==> src/rtl/quad_decoder_multi.sv <==
// Quadrature decoder: synchronises and glitch-filters A/B/Z, decodes 1x/2x/4x, keeps a position count.
// Latency: pin edge -> counter/step/dir update in SYNC_STAGES+FILTER_LEN+1 clk cycles.
// Backpressure: none; free-running pin sampler, outputs are level/pulse registers with no handshake.
module quad_decoder_multi #(
    parameter int CNT_WIDTH   = 16,
    parameter int SYNC_STAGES = 2,
    parameter int FILTER_LEN  = 4,
    parameter int WRAP        = 1
) (
    input  logic                 clk,
    input  logic                 rst,
    input  logic                 A_channel,
    input  logic                 B_channel,
    input  logic                 Z_channel,
    input  logic [1:0]           mode,
    input  logic                 idx_clr_en,
    input  logic                 load,
    input  logic [CNT_WIDTH-1:0] preset,
    input  logic                 err_clr,
    output logic [CNT_WIDTH-1:0] counter,
    output logic                 dir,
    output logic                 step,
    output logic                 idx_pulse,
    output logic                 ovf,
    output logic                 unf,
    output logic                 err
);

    // Pin indices inside the per-pin arrays.
    localparam int PIN_A = 0;
    localparam int PIN_B = 1;
    localparam int PIN_Z = 2;

    // Run-length counter must hold values up to FILTER_LEN-1.
    localparam int RUN_W    = $clog2(FILTER_LEN + 1);
    // Warm-up lasts long enough to flush the synchronisers and one filter window.
    localparam int WARM_CYC = SYNC_STAGES + FILTER_LEN;
    localparam int WARM_W   = $clog2(WARM_CYC + 1);

    localparam logic [RUN_W-1:0]     RUN_LAST = RUN_W'(FILTER_LEN - 1);
    localparam logic [WARM_W-1:0]    WARM_END = WARM_W'(WARM_CYC);
    localparam logic [CNT_WIDTH-1:0] CNT_MAX  = '1;
    localparam logic [CNT_WIDTH-1:0] CNT_ONE  = CNT_WIDTH'(1);

    logic [2:0]             pin_raw;
    logic [SYNC_STAGES-1:0] sync_q [3];
    logic [RUN_W-1:0]       run_q  [3];
    logic [2:0]             synced;
    logic [2:0]             filt_q;
    logic [2:0]             prev_q;

    logic [WARM_W-1:0]      warm_cnt;
    logic                   warm;

    logic                   ch_a;
    logic                   ch_b;
    logic                   fwd;
    logic                   illegal;
    logic                   cand;
    logic                   qual;
    logic                   z_rise;
    logic                   idx_clr;
    logic                   at_max;
    logic                   at_zero;

    assign pin_raw = {Z_channel, B_channel, A_channel};

    // Last synchroniser stage of each pin is the value the filter works on.
    always_comb begin
        synced = '0;
        for (int i = 0; i < 3; i++) begin
            synced[i] = sync_q[i][SYNC_STAGES-1];
        end
    end

    // Warm-up counter: runs from reset release until the pipeline holds real pin data.
    always_ff @(posedge clk) begin
        if (rst) begin
            warm_cnt <= '0;
        end else if (warm) begin
            warm_cnt <= warm_cnt + WARM_W'(1);
        end
    end

    assign warm = (warm_cnt != WARM_END);

    // Synchroniser chains, one shift register per pin.
    always_ff @(posedge clk) begin
        if (rst) begin
            for (int i = 0; i < 3; i++) begin
                sync_q[i] <= '0;
            end
        end else begin
            for (int i = 0; i < 3; i++) begin
                sync_q[i] <= {sync_q[i][SYNC_STAGES-2:0], pin_raw[i]};
            end
        end
    end

    // Glitch filter: accept a new level only after FILTER_LEN consecutive differing samples.
    always_ff @(posedge clk) begin
        if (rst) begin
            filt_q <= '0;
            for (int i = 0; i < 3; i++) begin
                run_q[i] <= '0;
            end
        end else begin
            for (int i = 0; i < 3; i++) begin
                if (warm) begin
                    // During warm-up the filter tracks the synchronised level directly,
                    // so the first decode cycle starts from the settled pin state.
                    filt_q[i] <= synced[i];
                    run_q[i]  <= '0;
                end else if (synced[i] != filt_q[i]) begin
                    if (run_q[i] == RUN_LAST) begin
                        filt_q[i] <= synced[i];
                        run_q[i]  <= '0;
                    end else begin
                        run_q[i] <= run_q[i] + RUN_W'(1);
                    end
                end else begin
                    // Any return to the accepted level restarts the run.
                    run_q[i] <= '0;
                end
            end
        end
    end

    // Previous filtered levels, the reference for edge detection.
    always_ff @(posedge clk) begin
        if (rst) begin
            prev_q <= '0;
        end else begin
            prev_q <= filt_q;
        end
    end

    // Edge classification. Forward means A leads B: new A differs from old B.
    assign ch_a    = filt_q[PIN_A] ^ prev_q[PIN_A];
    assign ch_b    = filt_q[PIN_B] ^ prev_q[PIN_B];
    assign fwd     = filt_q[PIN_A] ^ prev_q[PIN_B];
    assign illegal = ~warm & ch_a & ch_b;
    assign cand    = ~warm & (ch_a ^ ch_b);
    assign z_rise  = ~warm & filt_q[PIN_Z] & ~prev_q[PIN_Z];
    assign idx_clr = idx_clr_en & z_rise;
    assign at_max  = (counter == CNT_MAX);
    assign at_zero = (counter == '0);

    // Mode qualification: 4x takes every edge, 2x only A edges, 1x only A edges while B is low.
    always_comb begin
        qual = 1'b0;
        case (mode)
            2'b00:   qual = cand & ch_a & ~filt_q[PIN_B];
            2'b01:   qual = cand & ch_a;
            default: qual = cand;
        endcase
    end

    // Position counter with load > index clear > step priority, plus step/dir/ovf/unf pulses.
    always_ff @(posedge clk) begin
        if (rst) begin
            counter   <= '0;
            dir       <= 1'b0;
            step      <= 1'b0;
            ovf       <= 1'b0;
            unf       <= 1'b0;
            idx_pulse <= 1'b0;
        end else begin
            step      <= 1'b0;
            ovf       <= 1'b0;
            unf       <= 1'b0;
            // The index pulse reports the Z edge even when the clear itself loses to load.
            idx_pulse <= z_rise;
            if (load) begin
                counter <= preset;
            end else if (idx_clr) begin
                counter <= '0;
            end else if (qual) begin
                step <= 1'b1;
                dir  <= fwd;
                if (fwd) begin
                    if (at_max) begin
                        ovf     <= 1'b1;
                        counter <= (WRAP != 0) ? '0 : counter;
                    end else begin
                        counter <= counter + CNT_ONE;
                    end
                end else begin
                    if (at_zero) begin
                        unf     <= 1'b1;
                        counter <= (WRAP != 0) ? CNT_MAX : counter;
                    end else begin
                        counter <= counter - CNT_ONE;
                    end
                end
            end
        end
    end

    // Sticky illegal-transition flag; a new illegal event wins over a same-cycle clear.
    always_ff @(posedge clk) begin
        if (rst) begin
            err <= 1'b0;
        end else if (illegal) begin
            err <= 1'b1;
        end else if (err_clr) begin
            err <= 1'b0;
        end
    end

endmodule

==> config.mk <==
export PLATFORM = ihp-sg13g2
export DESIGN_NAME = quad_decoder_multi
export DESIGN_NICKNAME = d
export VERILOG_FILES = /design/src/rtl/quad_decoder_multi.sv
export SDC_FILE = /design/constraint.sdc
export NUM_CORES = 1
export LEC_CHECK = 0
export ABC_AREA = 1
export BUFFER_PORTS_ARGS = -buffer_cell sg13g2_buf_4
export CORE_ASPECT_RATIO = 0.6
export CORE_UTILIZATION = 40
export CTS_BUF_LIST = sg13g2_buf_8 sg13g2_buf_16
export CTS_CLUSTER_DIAMETER = 120
export DETAILED_ROUTE_END_ITERATION = 7
export GPL_ROUTABILITY_DRIVEN = 0
export PLACE_DENSITY = 0.7
export SLEW_MARGIN = 10
export SYNTH_ARGS = -nofsm -noshare
export SYNTH_HDL_FRONTEND = slang
export SYNTH_SLANG_ARGS = --single-unit
==> constraint.sdc <==
create_clock -name clk -period 1.5 [get_ports clk]
set_clock_uncertainty 0.1 [all_clocks]
set_input_delay 0.15 -clock clk [delete_from_list [all_inputs] [get_ports clk]]
set_output_delay 0.15 -clock clk [all_outputs]
set_load 0.02 [all_outputs]
==> After elaboration in Yosys (flattened, before gate mapping) <==
Memories as Yosys holds them, arrays and structs flattened.
Index checks and enable logic that the tools add are counted.
{ "word_totals": {"n_memories": 2, "input_bits": 26, "rom_bits": 0, "latchBits": 0, "ramBits": 15, "word_cells": 164, "reg_bits": 31, "output_inout_bits": 22} }
{ "op_classes": {"eq_ne": 9, "add_sub_neg": 6, "n_bitwise": 34, "div_mod_pow": 0, "multipliers": 0, "order_cmp": 0, "n_shift": 0, "n_reduce_logical": 17, "mux": 84} }
{ "mem_list": {"columns": ["memory", "depth", "word_bits", "read_ports", "rd_clocked_by_memory_dff", "write_ports", "line_no", "text"], "rows": [
  ["run_q", 3, 3, 3, 0, 3, "47", "logic [RUN_W-1:0] run_q [3];"],
  ["sync_q", 3, 2, 3, 0, 3, "46", "logic [SYNC_STAGES-1:0] sync_q [3];"]
]} }
{ "op_table": {"columns": ["operator", "n"], "rows": [
  ["$mux 16", 6],
  ["$mux 1", 62],
  ["$mux 3", 12],
  ["$add 16x1->16 const B", 1],
  ["$eq 16x16->1 const B", 1],
  ["$logic_not 16->1", 1],
  ["$sub 16x1->16 const B", 1],
  ["$or 1x1->1", 15],
  ["$reduce_bool 2->1", 7],
  ["$add 3x1->3 const B", 4],
  ["$reduce_or 5->1", 2],
  ["$eq 3x2->1 const B", 3],
  ["$and 1x1->1", 8],
  ["$not 1->1", 7],
  ["$mux 2", 3],
  ["$reduce_and 2->1", 3],
  ["$xor 1x1->1", 4],
  ["$ne 1x1->1", 3],
  ["$ne 3x3->1 const B", 1],
  ["$reduce_and 3->1", 1],
  ["$reduce_bool 3->1", 1],
  ["$reduce_or 3->1", 1],
  ["$eq 2x1->1 const B", 1],
  ["$logic_not 2->1", 1],
  ["$pmux 1 s2", 1]
]} }

==> Depth between registers and ports, before layout <==
Gate-level depths: netlist (run 1).
{ "logic_depth": {"ltp_word": 9, "ltp_mapped": 10, "depth_no_buf": 10} }

==> Worst setup path before layout (run 1) <==
No wires, ideal clock.
{ "synth_timing": {"path_kind": "flip-flop to flip-flop", "start": "register counter[0]", "end": "register counter[12]", "path_buffers": 0, "synth_period_minus_slack_ns": 1.339, "path_stages_with_launch": 10, "arrival_ns": 1.115, "required_time_ns": 1.276, "setup_time_ns": 0.124, "path_slack_ns": 0.161, "cell_sequence": "dfrbpq_1 nand2_1 nor2_1 nand2_1 nor3_1 nand2_1 nand2_1 a21oi_1 nand3b_1 a21oi_1"} }
{ "synth_between": {"elab_chain_len": 6, "elab_cells_between_ends": 10, "classes_between": "2 x add/sub; 1 x eq/ne; 6 x mux; 1 x reduce/logical"} }
{ "synth_lines": {"columns": ["item", "line_no", "text"], "rows": [
  ["start, declared", "20", "output logic [CNT_WIDTH-1:0] counter,"],
  ["start signal, assigned", "175", "counter <= preset;"],
  ["start signal, assigned", "184", "counter <= (WRAP != 0) ? '0 : counter;"],
  ["start signal, assigned", "186", "counter <= counter + CNT_ONE;"],
  ["$sub 16x1->16 (tied with other cells)", "193", "counter <= counter - CNT_ONE;"],
  ["$mux 16 (on tied branches)", "189, 182", null],
  ["$mux 16 *", "181", "if (fwd) begin"],
  ["$mux 16 *", "178", "end else if (qual) begin"],
  ["$mux 16 *", "176", "end else if (idx_clr) begin"],
  ["$mux 16 *", "174", "if (load) begin"]
]} }
Mark *: on every way between the ends. The rest lies on a longest branch, timed or not. The select of a mux whose other input is x is not followed.
A chain may end at the register's enable or synchronous reset.

==> Worst setup path in the final report (run 1) <==
{ "layout_timing": {"start": "register filt_q[0]", "end": "register counter[5]"} }
{ "layout_between": {"elab_chain_len": 7, "elab_cells_between_ends": 12, "classes_between": "5 x mux; 6 x bitwise; 1 x reduce/logical"} }
{ "layout_lines": {"columns": ["item", "line_no", "text"], "rows": [
  ["start, declared", "49", "logic [2:0] filt_q;"],
  ["start signal, assigned by index", "112", "filt_q[i] <= synced[i];"],
  ["start signal, assigned by index", "116", "filt_q[i] <= synced[i];"],
  ["$xor 1x1->1", "139", "assign ch_a = filt_q[PIN_A] ^ prev_q[PIN_A];"],
  ["$xor 1x1->1", "143", "assign cand = ~warm & (ch_a ^ ch_b);"],
  ["$and 1x1->1", "143", null],
  ["$and 1x1->1", "153, 154", null],
  ["$and 1x1->1", "153", "2'b00: qual = cand & ch_a & ~filt_q[PIN_B];"],
  ["$pmux 1 s2", "152", "case (mode)"],
  ["$reduce_bool 3->1 (no line)", null, null]
]} }
Several ways; a longest one is shown, not always the timed one. The select of a mux whose other input is x is not followed.

==> results of run 1 <==
## worst max-delay path, cell delays in order (launching register included)
cell and delay [ps]:
dfrbpq_2 220, xor2_1 220, nand3_1 180, buf_2 130, inv_1 60, nand2_2 70
nand3_1 50, nand3_1 80, a221oi_1 140
## logic make-up after synthesis
kind of cell / Yosys count / synth area share (%)
and+or+nand+nor: 134 / 25.4
xor gates and xnor gates: 8 / 2.52
AOI/OAI and AO/OA: 76 / 15.6
buffers and inverters: 48 / 7.29
DFF: 46 / 49.0
other: 1 / 0.158
## stage by stage
| step | util (%) | setup TNS (ps) | total power, uW | setup slack [ps] | hold WS (ps) |
|---|---|---|---|---|---|
| 2_1_floorplan | - | 0 | 1940 | 161 | 140 |
| 3_3_place_gp | 52.5 | 0 | 2080 | 44.3 | 151 |
| 3_5_place_dp | 52.5 | 0 | 2080 | 4.40 | 154 |
| 4_1_cts | 54.6 | 0 | 2850 | 1.71 | 17.5 |
| 5_1_grt | 55.4 | -36.7 | 2950 | -22.3 | 12.3 |
| 6_report | 55.4 | 0 | 2840 | 102 | 24.7 |
## registers in the layout (all words and copies together), names as in the netlist
signal / count
counter: 16
dir: 1
err: 1
filt_q: 3
idx_pulse: 1
ovf: 1
prev_q: 3
run_q: 9
step: 1
sync_q: 6
unf: 1
warm_cnt: 3
## placed cells by master (no fill, tap or decap), types with 3 or more instances in the layout
cell type / Yosys / routed
buf_4: 2 / 48
tiehi: 1 / 46
dfrbpq_1: 46 / 42
a21oi_1: 41 / 41
inv_1: 36 / 36
nand2_1: 35 / 34
buf_1: 6 / 33
o21ai_1: 27 / 27
nand3_1: 26 / 26
nor2_1: 26 / 24
nor3_1: 12 / 11
buf_8: 2 / 11
nor2b_1: 9 / 9
nand4_1: 8 / 8
nand3b_1: 6 / 6
nor3_2: 4 / 5
xnor2_1: 5 / 5
nand2b_1: 5 / 5
dfrbpq_2: 0 / 4
xor2_1: 3 / 3
a221oi_1: 3 / 3
a22oi_1: 3 / 3
## worst paths after layout
path                              startpoint      endpoint  cells after the start  slack, ps
worst max-delay path               filt_q[0]    counter[5]                      8        100
worst min-delay path               B_channel  sync_q[0][2]                      2         20
worst max register to register     filt_q[0]    counter[5]                      8        100
worst min register to register  sync_q[0][2]  sync_q[0][3]                      1        160
## metal layers
metal   vias up  wire, um  global-route usage (%)
Metal2     1087      4440                    14.3
Metal3       53      5000                    12.7
Metal1     1310         -                       -
Metal5        -         0                       0
Metal4        0       243                       0
## power by group through the flow
stage	clock network, uW	registers, uW	logic [uW]
after floorplan	0	1780	168
after global placement	0	1760	316
after detailed placement	0	1760	319
after CTS	778	1750	321
after global routing	829	1760	365
final	760	1750	330
## area by class of cell
cell class / count / area [um2] / area share [%]
inverter: 37 / 210 / 3.48
clock buffer: 9 / 212 / 3.51
multi-input combinational: 218 / 2020 / 33.4
tie: 46 / 334 / 5.51
timing repair buffer: 85 / 1000 / 16.5
clock inverter: 2 / 10.9 / 0.180
sequential: 46 / 2260 / 37.3
## repair_timing
action | CTS | global route
setup buffers | 0 | 8
hold endpoints to repair | 0 | 0
gates resized for setup | 0 | 11
endpoints found under the setup margin | 0 | 11
hold buffers | 0 | 0
==> impl_metrics.tcl, run 1 <==
set metrics [dict create \
    fin_area_um2 6050 \
    synth.yosys.seq_area_share_pct 49.0 \
    final.period_utilization_pct 93.2 \
    io_pins 48 \
    synth.cell_area_um2 4600 \
    power.leakage_uw 0.334 \
    tritoncts "done" \
    die_w_um 173 \
    postRouteWirelength_mm 9.68 \
    clock_tree.htree_level_count 3 \
    endpoint_kind "flop" \
    power.net_switching_uw 532 \
    max_slew_margin_pct 91.5 \
    dpl.cell_count 424 \
    clk_latency_ps 180 \
    clkSlewWorstSetupHoldPaths_ps 30 \
    num_clock_sinks 46 \
    synthDominantCellAreaShare_pct 49.0 \
    grt_pass1_vias 2596 \
    criticalPathCategory "flop to flop" \
    pins_over_their_fanout_limit 0 \
    synth_area_per_cell_um2 14.7 \
    cp-start-kind "flop" \
    dp_hpwl_mm 7.83 \
    power_report.internal_total_uw 2310 \
    insertedDiodeCount 0 \
    crit_fanout 5 \
    pwr_density_cell_nw_per_um2 469 \
    grt_antenna_before_repair 0 \
    cts.root.buffer_cell "buf_8" \
    grt_setup_unrepaired "true" \
    cp.required_ps 1440 \
    syn_inst 313 \
    place_area_um2 5740 \
    tapcell.inserted 0 \
    detailedRoute.firstIterationViolations 67 \
    final_antenna_net_count 0 \
    power.share.switching_pct 18.7 \
    ys_top_cells_by_count "dfrbpq_1 (46), a21oi_1 (41), inv_1 (36), nand2_1 (35), o21ai_1 (27)" \
    grt_overflow 0 \
    post_drt_wl_per_cell_um 21.9 \
    ys_dominant_reg_cell "dfrbpq_1" \
    timing.hold.worst.class "input port to flop" \
    vias 2450 \
    ctsLongestPathBuffers 2 \
    synth_largest_area_cell "dfrbpq_1" \
    grt_first_pass_wirelength_mm 15.8 \
    clock_power_share_pct 26.7 \
    pwr-share-comb_pct 11.6 \
    gr-usage-all-layers_pct 6.73 \
    finish.net_count 469 \
    layout_min_cycle_time_ps 1400 \
    numCtsBuffers 9 \
    top_count_cell_post_synth "dfrbpq_1" \
    layout-drive-gt1-share_pct 17.4 \
    area_delta_synth_final_pct 31.5 \
    placeableCoreArea_um2 10900 \
    firstDrtPassIters 4 \
    max_cap_viol_count 0 \
    io_buffers 47 \
    top_cells_by_area_synth "dfrbpq_1 (49%), a21oi_1 (8.1%), nand2_1 (5.5%)" \
    finalHoldViolCount 0 \
    power.share.sequential_pct 61.7 \
    filler_cell_count 639 \
    vdd_drop_max_mv 17.9 \
    yosys_register_bits 46 \
    yosysWarnings 2 \
    row_count 21 \
    layoutNonFillerInstCount 443 \
    cp_data_arrival_time_ps 1340 \
    grt_start_max_net_pins 9 \
    floorplan.die_area_um2 20500 \
    floorplan.initialDensity_pct 42.1 \
    synthDistinctLibCells 27 \
    setup_viol 0 \
    drc_errors 0 \
    timing_max_transition_violations_final 0 \
    vias_per_cell 5.53 \
    outcome "finished clean" \
    chipHeight_um 118 \
    clock.fmax_mhz 715 \
    max_slew.worst_pin.slew_ps 212 \
]
Note: power is estimated with default switching activity, not from simulation.
==> inputs of run 2 (changes only) <==
--- a/config.mk
+++ b/config.mk
@@ -6,14 +6,17 @@
 export NUM_CORES = 1
 export LEC_CHECK = 0
 export ABC_AREA = 1
+export ABC_CLOCK_PERIOD_IN_PS = 1500
 export BUFFER_PORTS_ARGS = -buffer_cell sg13g2_buf_4
+export CELL_PAD_IN_SITES_DETAIL_PLACEMENT = 1
+export CELL_PAD_IN_SITES_GLOBAL_PLACEMENT = 1
 export CORE_ASPECT_RATIO = 0.6
 export CORE_UTILIZATION = 40
 export CTS_BUF_LIST = sg13g2_buf_8 sg13g2_buf_16
 export CTS_CLUSTER_DIAMETER = 120
 export DETAILED_ROUTE_END_ITERATION = 7
 export GPL_ROUTABILITY_DRIVEN = 0
-export PLACE_DENSITY = 0.7
+export PLACE_DENSITY = 0.84
 export SLEW_MARGIN = 10
 export SYNTH_ARGS = -nofsm -noshare
 export SYNTH_HDL_FRONTEND = slang
==> run 2 against run 1 <==
Compared with the run above:
- wire length up 18%
- critical path depth increased by 1
- non-clock buffer count grew 5
- sequential power about the same
- combinational power increased by 6.4%
- utilization grew 0.35 points
- sequential cell count unchanged
- sequential share of layout area fell by 0.23 points
- register-to-register slack about the same
- count of clock-buffer cells in the layout did not move
- global-route usage is 1.0 points higher
==> impl_metrics.tcl, run 2 (synthesized netlist as in run 1, its figures left out) <==
set metrics [dict create \
    power.leakage_uw 0.287 \
    clkSlewWorstSetupHoldPaths_ps 30 \
    max_slew.worst_pin.slew_ps 214 \
    layoutNonFillerInstCount 448 \
    layout-drive-gt1-share_pct 19.6 \
    multi_input_gate_area_um2 2050 \
    global_route.usage.metal4_pct 0.0678 \
    tritoncts "done" \
    final_antenna_net_count 0 \
    metal2_usage_pct 19.2 \
    final.period_utilization_pct 93.9 \
    pre_cts_ws_ps -16.8 \
    largest_reg_flops 16 \
    pwr_density_cell_nw_per_um2 471 \
    setup_viol 0 \
    grt_overflow 0 \
    commonest_non_fill_non_tap_cell_in_the_layout "buf_4" \
    postRouteWirelength_mm 11.4 \
    dpl.cell_count 423 \
    firstDrtPassIters 4 \
    detailedRoute.firstIterationViolations 117 \
    endpoint_kind "flop" \
    floorplan.initialDensity_pct 42.1 \
    pins_over_their_fanout_limit 0 \
    vias_per_cell 5.72 \
    grt_start_max_net_pins 9 \
    post_cts_hold_buffer_count 0 \
    grt_first_pass_wirelength_mm 18.0 \
    max_cap_viol_count 0 \
    placeableCoreArea_um2 10900 \
    use_metal3_pct 12.6 \
    totalPowerFinal_uw 2870 \
    crit_fanout 5 \
    chipHeight_um 118 \
    clock_tree.htree_level_count 3 \
    largestRegisters "counter: 16 flops, run_q: 9 flops, sync_q: 6 flops" \
    grt_antenna_before_repair 0 \
    cp-start-kind "flop" \
    timing_max_transition_violations_final 0 \
    cts.root.buffer_cell "buf_8" \
    num_clock_sinks 46 \
    tapcell.inserted 0 \
    floorplan.die_area_um2 20500 \
    insertedDiodeCount 0 \
    vias 2564 \
    gr-usage-all-layers_pct 7.76 \
    filler_cell_count 774 \
    criticalPathCategory "flop to flop" \
    finish.net_count 474 \
    most_flop_heavy_register "counter" \
    register_area_um2 2260 \
    drc_errors 0 \
    die_w_um 173 \
    layout_min_cycle_time_ps 1410 \
    finalHoldViolCount 0 \
    layout_common_cells "buf_4 (47), tiehi (46), dfrbpq_1 (42)" \
    post_drt_wl_per_cell_um 25.5 \
    clock.fmax_mhz 710 \
    grt_pass1_vias 2678 \
    ctsLongestPathBuffers 2 \
    row_count 21 \
    finalWorstSetupSlack_ps 90.8 \
    numCtsBuffers 9 \
    max_slew_margin_pct 91.5 \
    dp_hpwl_mm 8.69 \
    cp.required_ps 1450 \
    timing.hold.worst.class "input port to flop" \
    clk_latency_ps 180 \
    vdd_drop_max_mv 6.73 \
    io_pins 48 \
    cp_data_arrival_time_ps 1360 \
    area_delta_synth_final_pct 32.4 \
    final.hold.worst_slack_ps 23.2 \
    outcome "finished clean" \
    globalRoute.busiestLayer "Metal2" \
    io_buffers 47 \
]
==> run 2: per-stage QoR <==
stage / setup TNS, ps / util, % / instance area, um2
finish: 0 / 55.7 / 6090
global route: -60.6 / 55.7 / 6090
CTS: 0 / 54.5 / 5960
detailed placement: -18.7 / 52.1 / 5700
global placement: 0 / 52.1 / 5700
floorplan: 0 / - / 4930
==> run 2: final timing paths <==
| check | cells after the start | slack [ps] | endpoint | from |
|---|---|---|---|---|
| min reg2reg | 1 | 160 | sync_q[0][1] | sync_q[0][0] |
| max reg2reg | 9 | 90 | counter[6] | filt_q[0] |
| max | 9 | 90 | counter[6] | filt_q[0] |
| min | 2 | 20 | sync_q[0][0] | A_channel |
==> run 2: final cells by class <==
class	instances	area share, %
Inverter	37	3.48
Tie cell	46	5.48
Clock inverter	2	0.179
Timing Repair Buffer	90	16.6
Sequential cell	46	37.1
Clock buffer	9	3.48
Multi-Input combinational cell	218	33.7
==> run 2: power by group <==
part / switching, uW / internal (uW) / total, uW
clock: 316 / 445 / 761
combinational: 201 / 149 / 351
sequential: 37.0 / 1720 / 1750
total: 555 / 2310 / 2870
==> run 2: critical path: stages (launching register included) <==
cell and delay, ps:
dfrbpq_2 220, xor2_1 110, buf_2 120, nand3_1 130, nor3_2 170, buf_2 130
nor2_1 50, a21oi_1 70, o21ai_1 100, a21oi_1 80
==> run 2: metal layers <==
metal,vias to the layer above,routed length [um]
Metal1,1318,-
Metal2,1184,5840
Metal3,62,5250
Metal4,0,353
Metal5,-,0
==> run 2: what timing repair did <==
action	4_1_cts	5_1_grt
endpoints found under the setup margin	5	18
pin swaps	3	11
setup buffers	4	10
resized for setup	1	21
==> inputs of run 3 (changes only) <==
--- a/config.mk
+++ b/config.mk
@@ -7,7 +7,6 @@
 export LEC_CHECK = 0
 export ABC_AREA = 1
 export ABC_CLOCK_PERIOD_IN_PS = 1500
-export BUFFER_PORTS_ARGS = -buffer_cell sg13g2_buf_4
 export CELL_PAD_IN_SITES_DETAIL_PLACEMENT = 1
 export CELL_PAD_IN_SITES_GLOBAL_PLACEMENT = 1
 export CORE_ASPECT_RATIO = 0.6
@@ -15,8 +14,9 @@
 export CTS_BUF_LIST = sg13g2_buf_8 sg13g2_buf_16
 export CTS_CLUSTER_DIAMETER = 120
 export DETAILED_ROUTE_END_ITERATION = 7
+export DONT_BUFFER_PORTS = 1
 export GPL_ROUTABILITY_DRIVEN = 0
-export PLACE_DENSITY = 0.84
+export PLACE_DENSITY_LB_ADDON = 0.1
 export SLEW_MARGIN = 10
 export SYNTH_ARGS = -nofsm -noshare
 export SYNTH_HDL_FRONTEND = slang
==> run 3 against run 2 <==
Compared with the run above:
- maximum frequency fell by 2.0%
- critical path depth did not move
- via count fell by 9.0%
- design area fell by 9.8%
- hold slack got worse by 2.2 ps
- worst setup slack got worse by 29 ps
- clock power rose by 0.5%
- critical endpoint is now counter[12]
- largest cell class unchanged
==> impl_metrics.tcl, run 3 (synthesized netlist as in run 1, its figures left out) <==
set metrics [dict create \
    outcome "finished clean" \
    cp_data_arrival_time_ps 1390 \
    final_core_util_pct 50.3 \
    max_slew.worst_pin.slew_ps 262 \
    register_area_um2 2260 \
    finalHoldViolCount 0 \
    placeableCoreArea_um2 10900 \
    numCtsBuffers 9 \
    chipHeight_um 118 \
    largestRegisters "counter: 16 flops, run_q: 9 flops, sync_q: 6 flops" \
    pins_over_their_fanout_limit 0 \
    tritoncts "done" \
    postRouteWirelength_mm 10.3 \
    pwr_density_cell_nw_per_um2 506 \
    fin_setup_tns_ps 0 \
    endpoint_kind "flop" \
    timing.critical_path.slowest_stage_cell "nor3_2" \
    finish.net_count 437 \
    totalPowerFinal_uw 2780 \
    timing_max_transition_violations_final 0 \
    insertedDiodeCount 0 \
    dp_hpwl_mm 7.80 \
    crit_chain "inv_1 > buf_2 > nand4_1 > nor3_2 > nand2_1 > nand2_1 > a21oi_1 > nand3b_1 > a21oi_1" \
    clkSlewWorstSetupHoldPaths_ps 30 \
    tapcell.inserted 0 \
    detailedRoute.firstIterationViolations 71 \
    grt_overflow 0 \
    final.period_utilization_pct 95.9 \
    post_drt_wl_per_cell_um 25.0 \
    ctsLongestPathBuffers 2 \
    gr-usage-all-layers_pct 6.79 \
    cts.root.buffer_cell "buf_8" \
    crit_path_max_incr_delay_ps 230 \
    drc_errors 0 \
    io_pins 48 \
    cp-start-kind "flop" \
    firstDrtPassIters 4 \
    most_flop_heavy_register "counter" \
    grt_setup_unrepaired "true" \
    num_clock_sinks 46 \
    crit_fanout 6 \
    max_slew_margin_pct 89.6 \
    grt_pass1_vias 2480 \
    grt_start_max_net_pins 18 \
    vdd_drop_max_mv 13.4 \
    area_delta_synth_final_pct 19.4 \
    dpl.cell_count 382 \
    vias 2333 \
    power.leakage_uw 0.320 \
    row_count 21 \
    floorplan.die_area_um2 20500 \
    layout_min_cycle_time_ps 1440 \
    max_cap_viol_count 0 \
    worst_hold_path.num_cells 2 \
    criticalPathCategory "flop to flop" \
    timing.hold.worst.class "input port to flop" \
    commonest_non_fill_non_tap_cell_in_the_layout "tiehi" \
    vias_per_cell 5.68 \
    ff2ff_path_depth 9 \
    largest_reg_flops 16 \
    floorplan.initialDensity_pct 42.1 \
    clk_latency_ps 180 \
    filler_cell_count 792 \
    setup_viol 0 \
    grt_first_pass_wirelength_mm 15.8 \
    layoutNonFillerInstCount 411 \
    clock_tree.htree_level_count 3 \
    final_antenna_net_count 0 \
    io_buffers 0 \
    die_w_um 173 \
    final.hold.worst_slack_ps 21.1 \
    cp.required_ps 1450 \
    grt_antenna_before_repair 0 \
    layout_common_cells "tiehi (46), dfrbpq_1 (44), a21oi_1 (41)" \
    clock.fmax_mhz 695 \
    layout-drive-gt1-share_pct 7.79 \
    multi_input_gate_area_um2 2020 \
]
run 3: where the power goes:
group	internal, uW	total (uW)	switching (uW)
Clock	445	765	320
Sequential	1720	1750	32.7
Combinational	96.4	270	174
run 3: metal layers:
layer   GRT usage [%]  wire length [um]  vias to the layer above
Metal5              0                 0                        -
Metal4              0               129                        0
Metal3           12.1              5050                       19
Metal2           15.5              5110                     1067
Metal1              -                 -                     1247
run 3: critical path: cells and delay by family, from the launching register on:
family	cells	cell delay (ps)
simple gates	5	760
compound gates	2	140
flops	1	180
buf+inv	2	130
run 3: repair_timing:
action / in CTS / in global routing
setup buffers: 1 / 11
hold buffers: 4 / 0
endpoints found under the setup margin: 1 / 18
gates resized for setup: 0 / 10
pin swaps: 1 / 11
endpoints found under the hold margin: 14 / 0
run 3: final timing paths:
kind / end / startpoint / slack, ps
max: counter[12] / counter[5] / 60
max reg2reg: counter[12] / counter[5] / 60
min reg2reg: sync_q[0][3] / sync_q[0][2] / 160
min: err / err_clr / 20
run 3: final cells by class:
cell class	count	area share, %
clock inverters	2	0.198
tie cells	46	6.07
clock buffers	9	3.86
inverters	37	3.83
repair buffers	53	8.15
multi-input cells	218	36.8
flip-flops and latches	46	41.1
run 3: per-stage QoR:
step                setup slack, ps  instance area (um2)
detailed placement            -24.8                 5070
finish                         62.0                 5500
global placement              -6.12                 5070
CTS                            50.0                 5370
floorplan                       161                 4930
global route                  -73.3                 5500
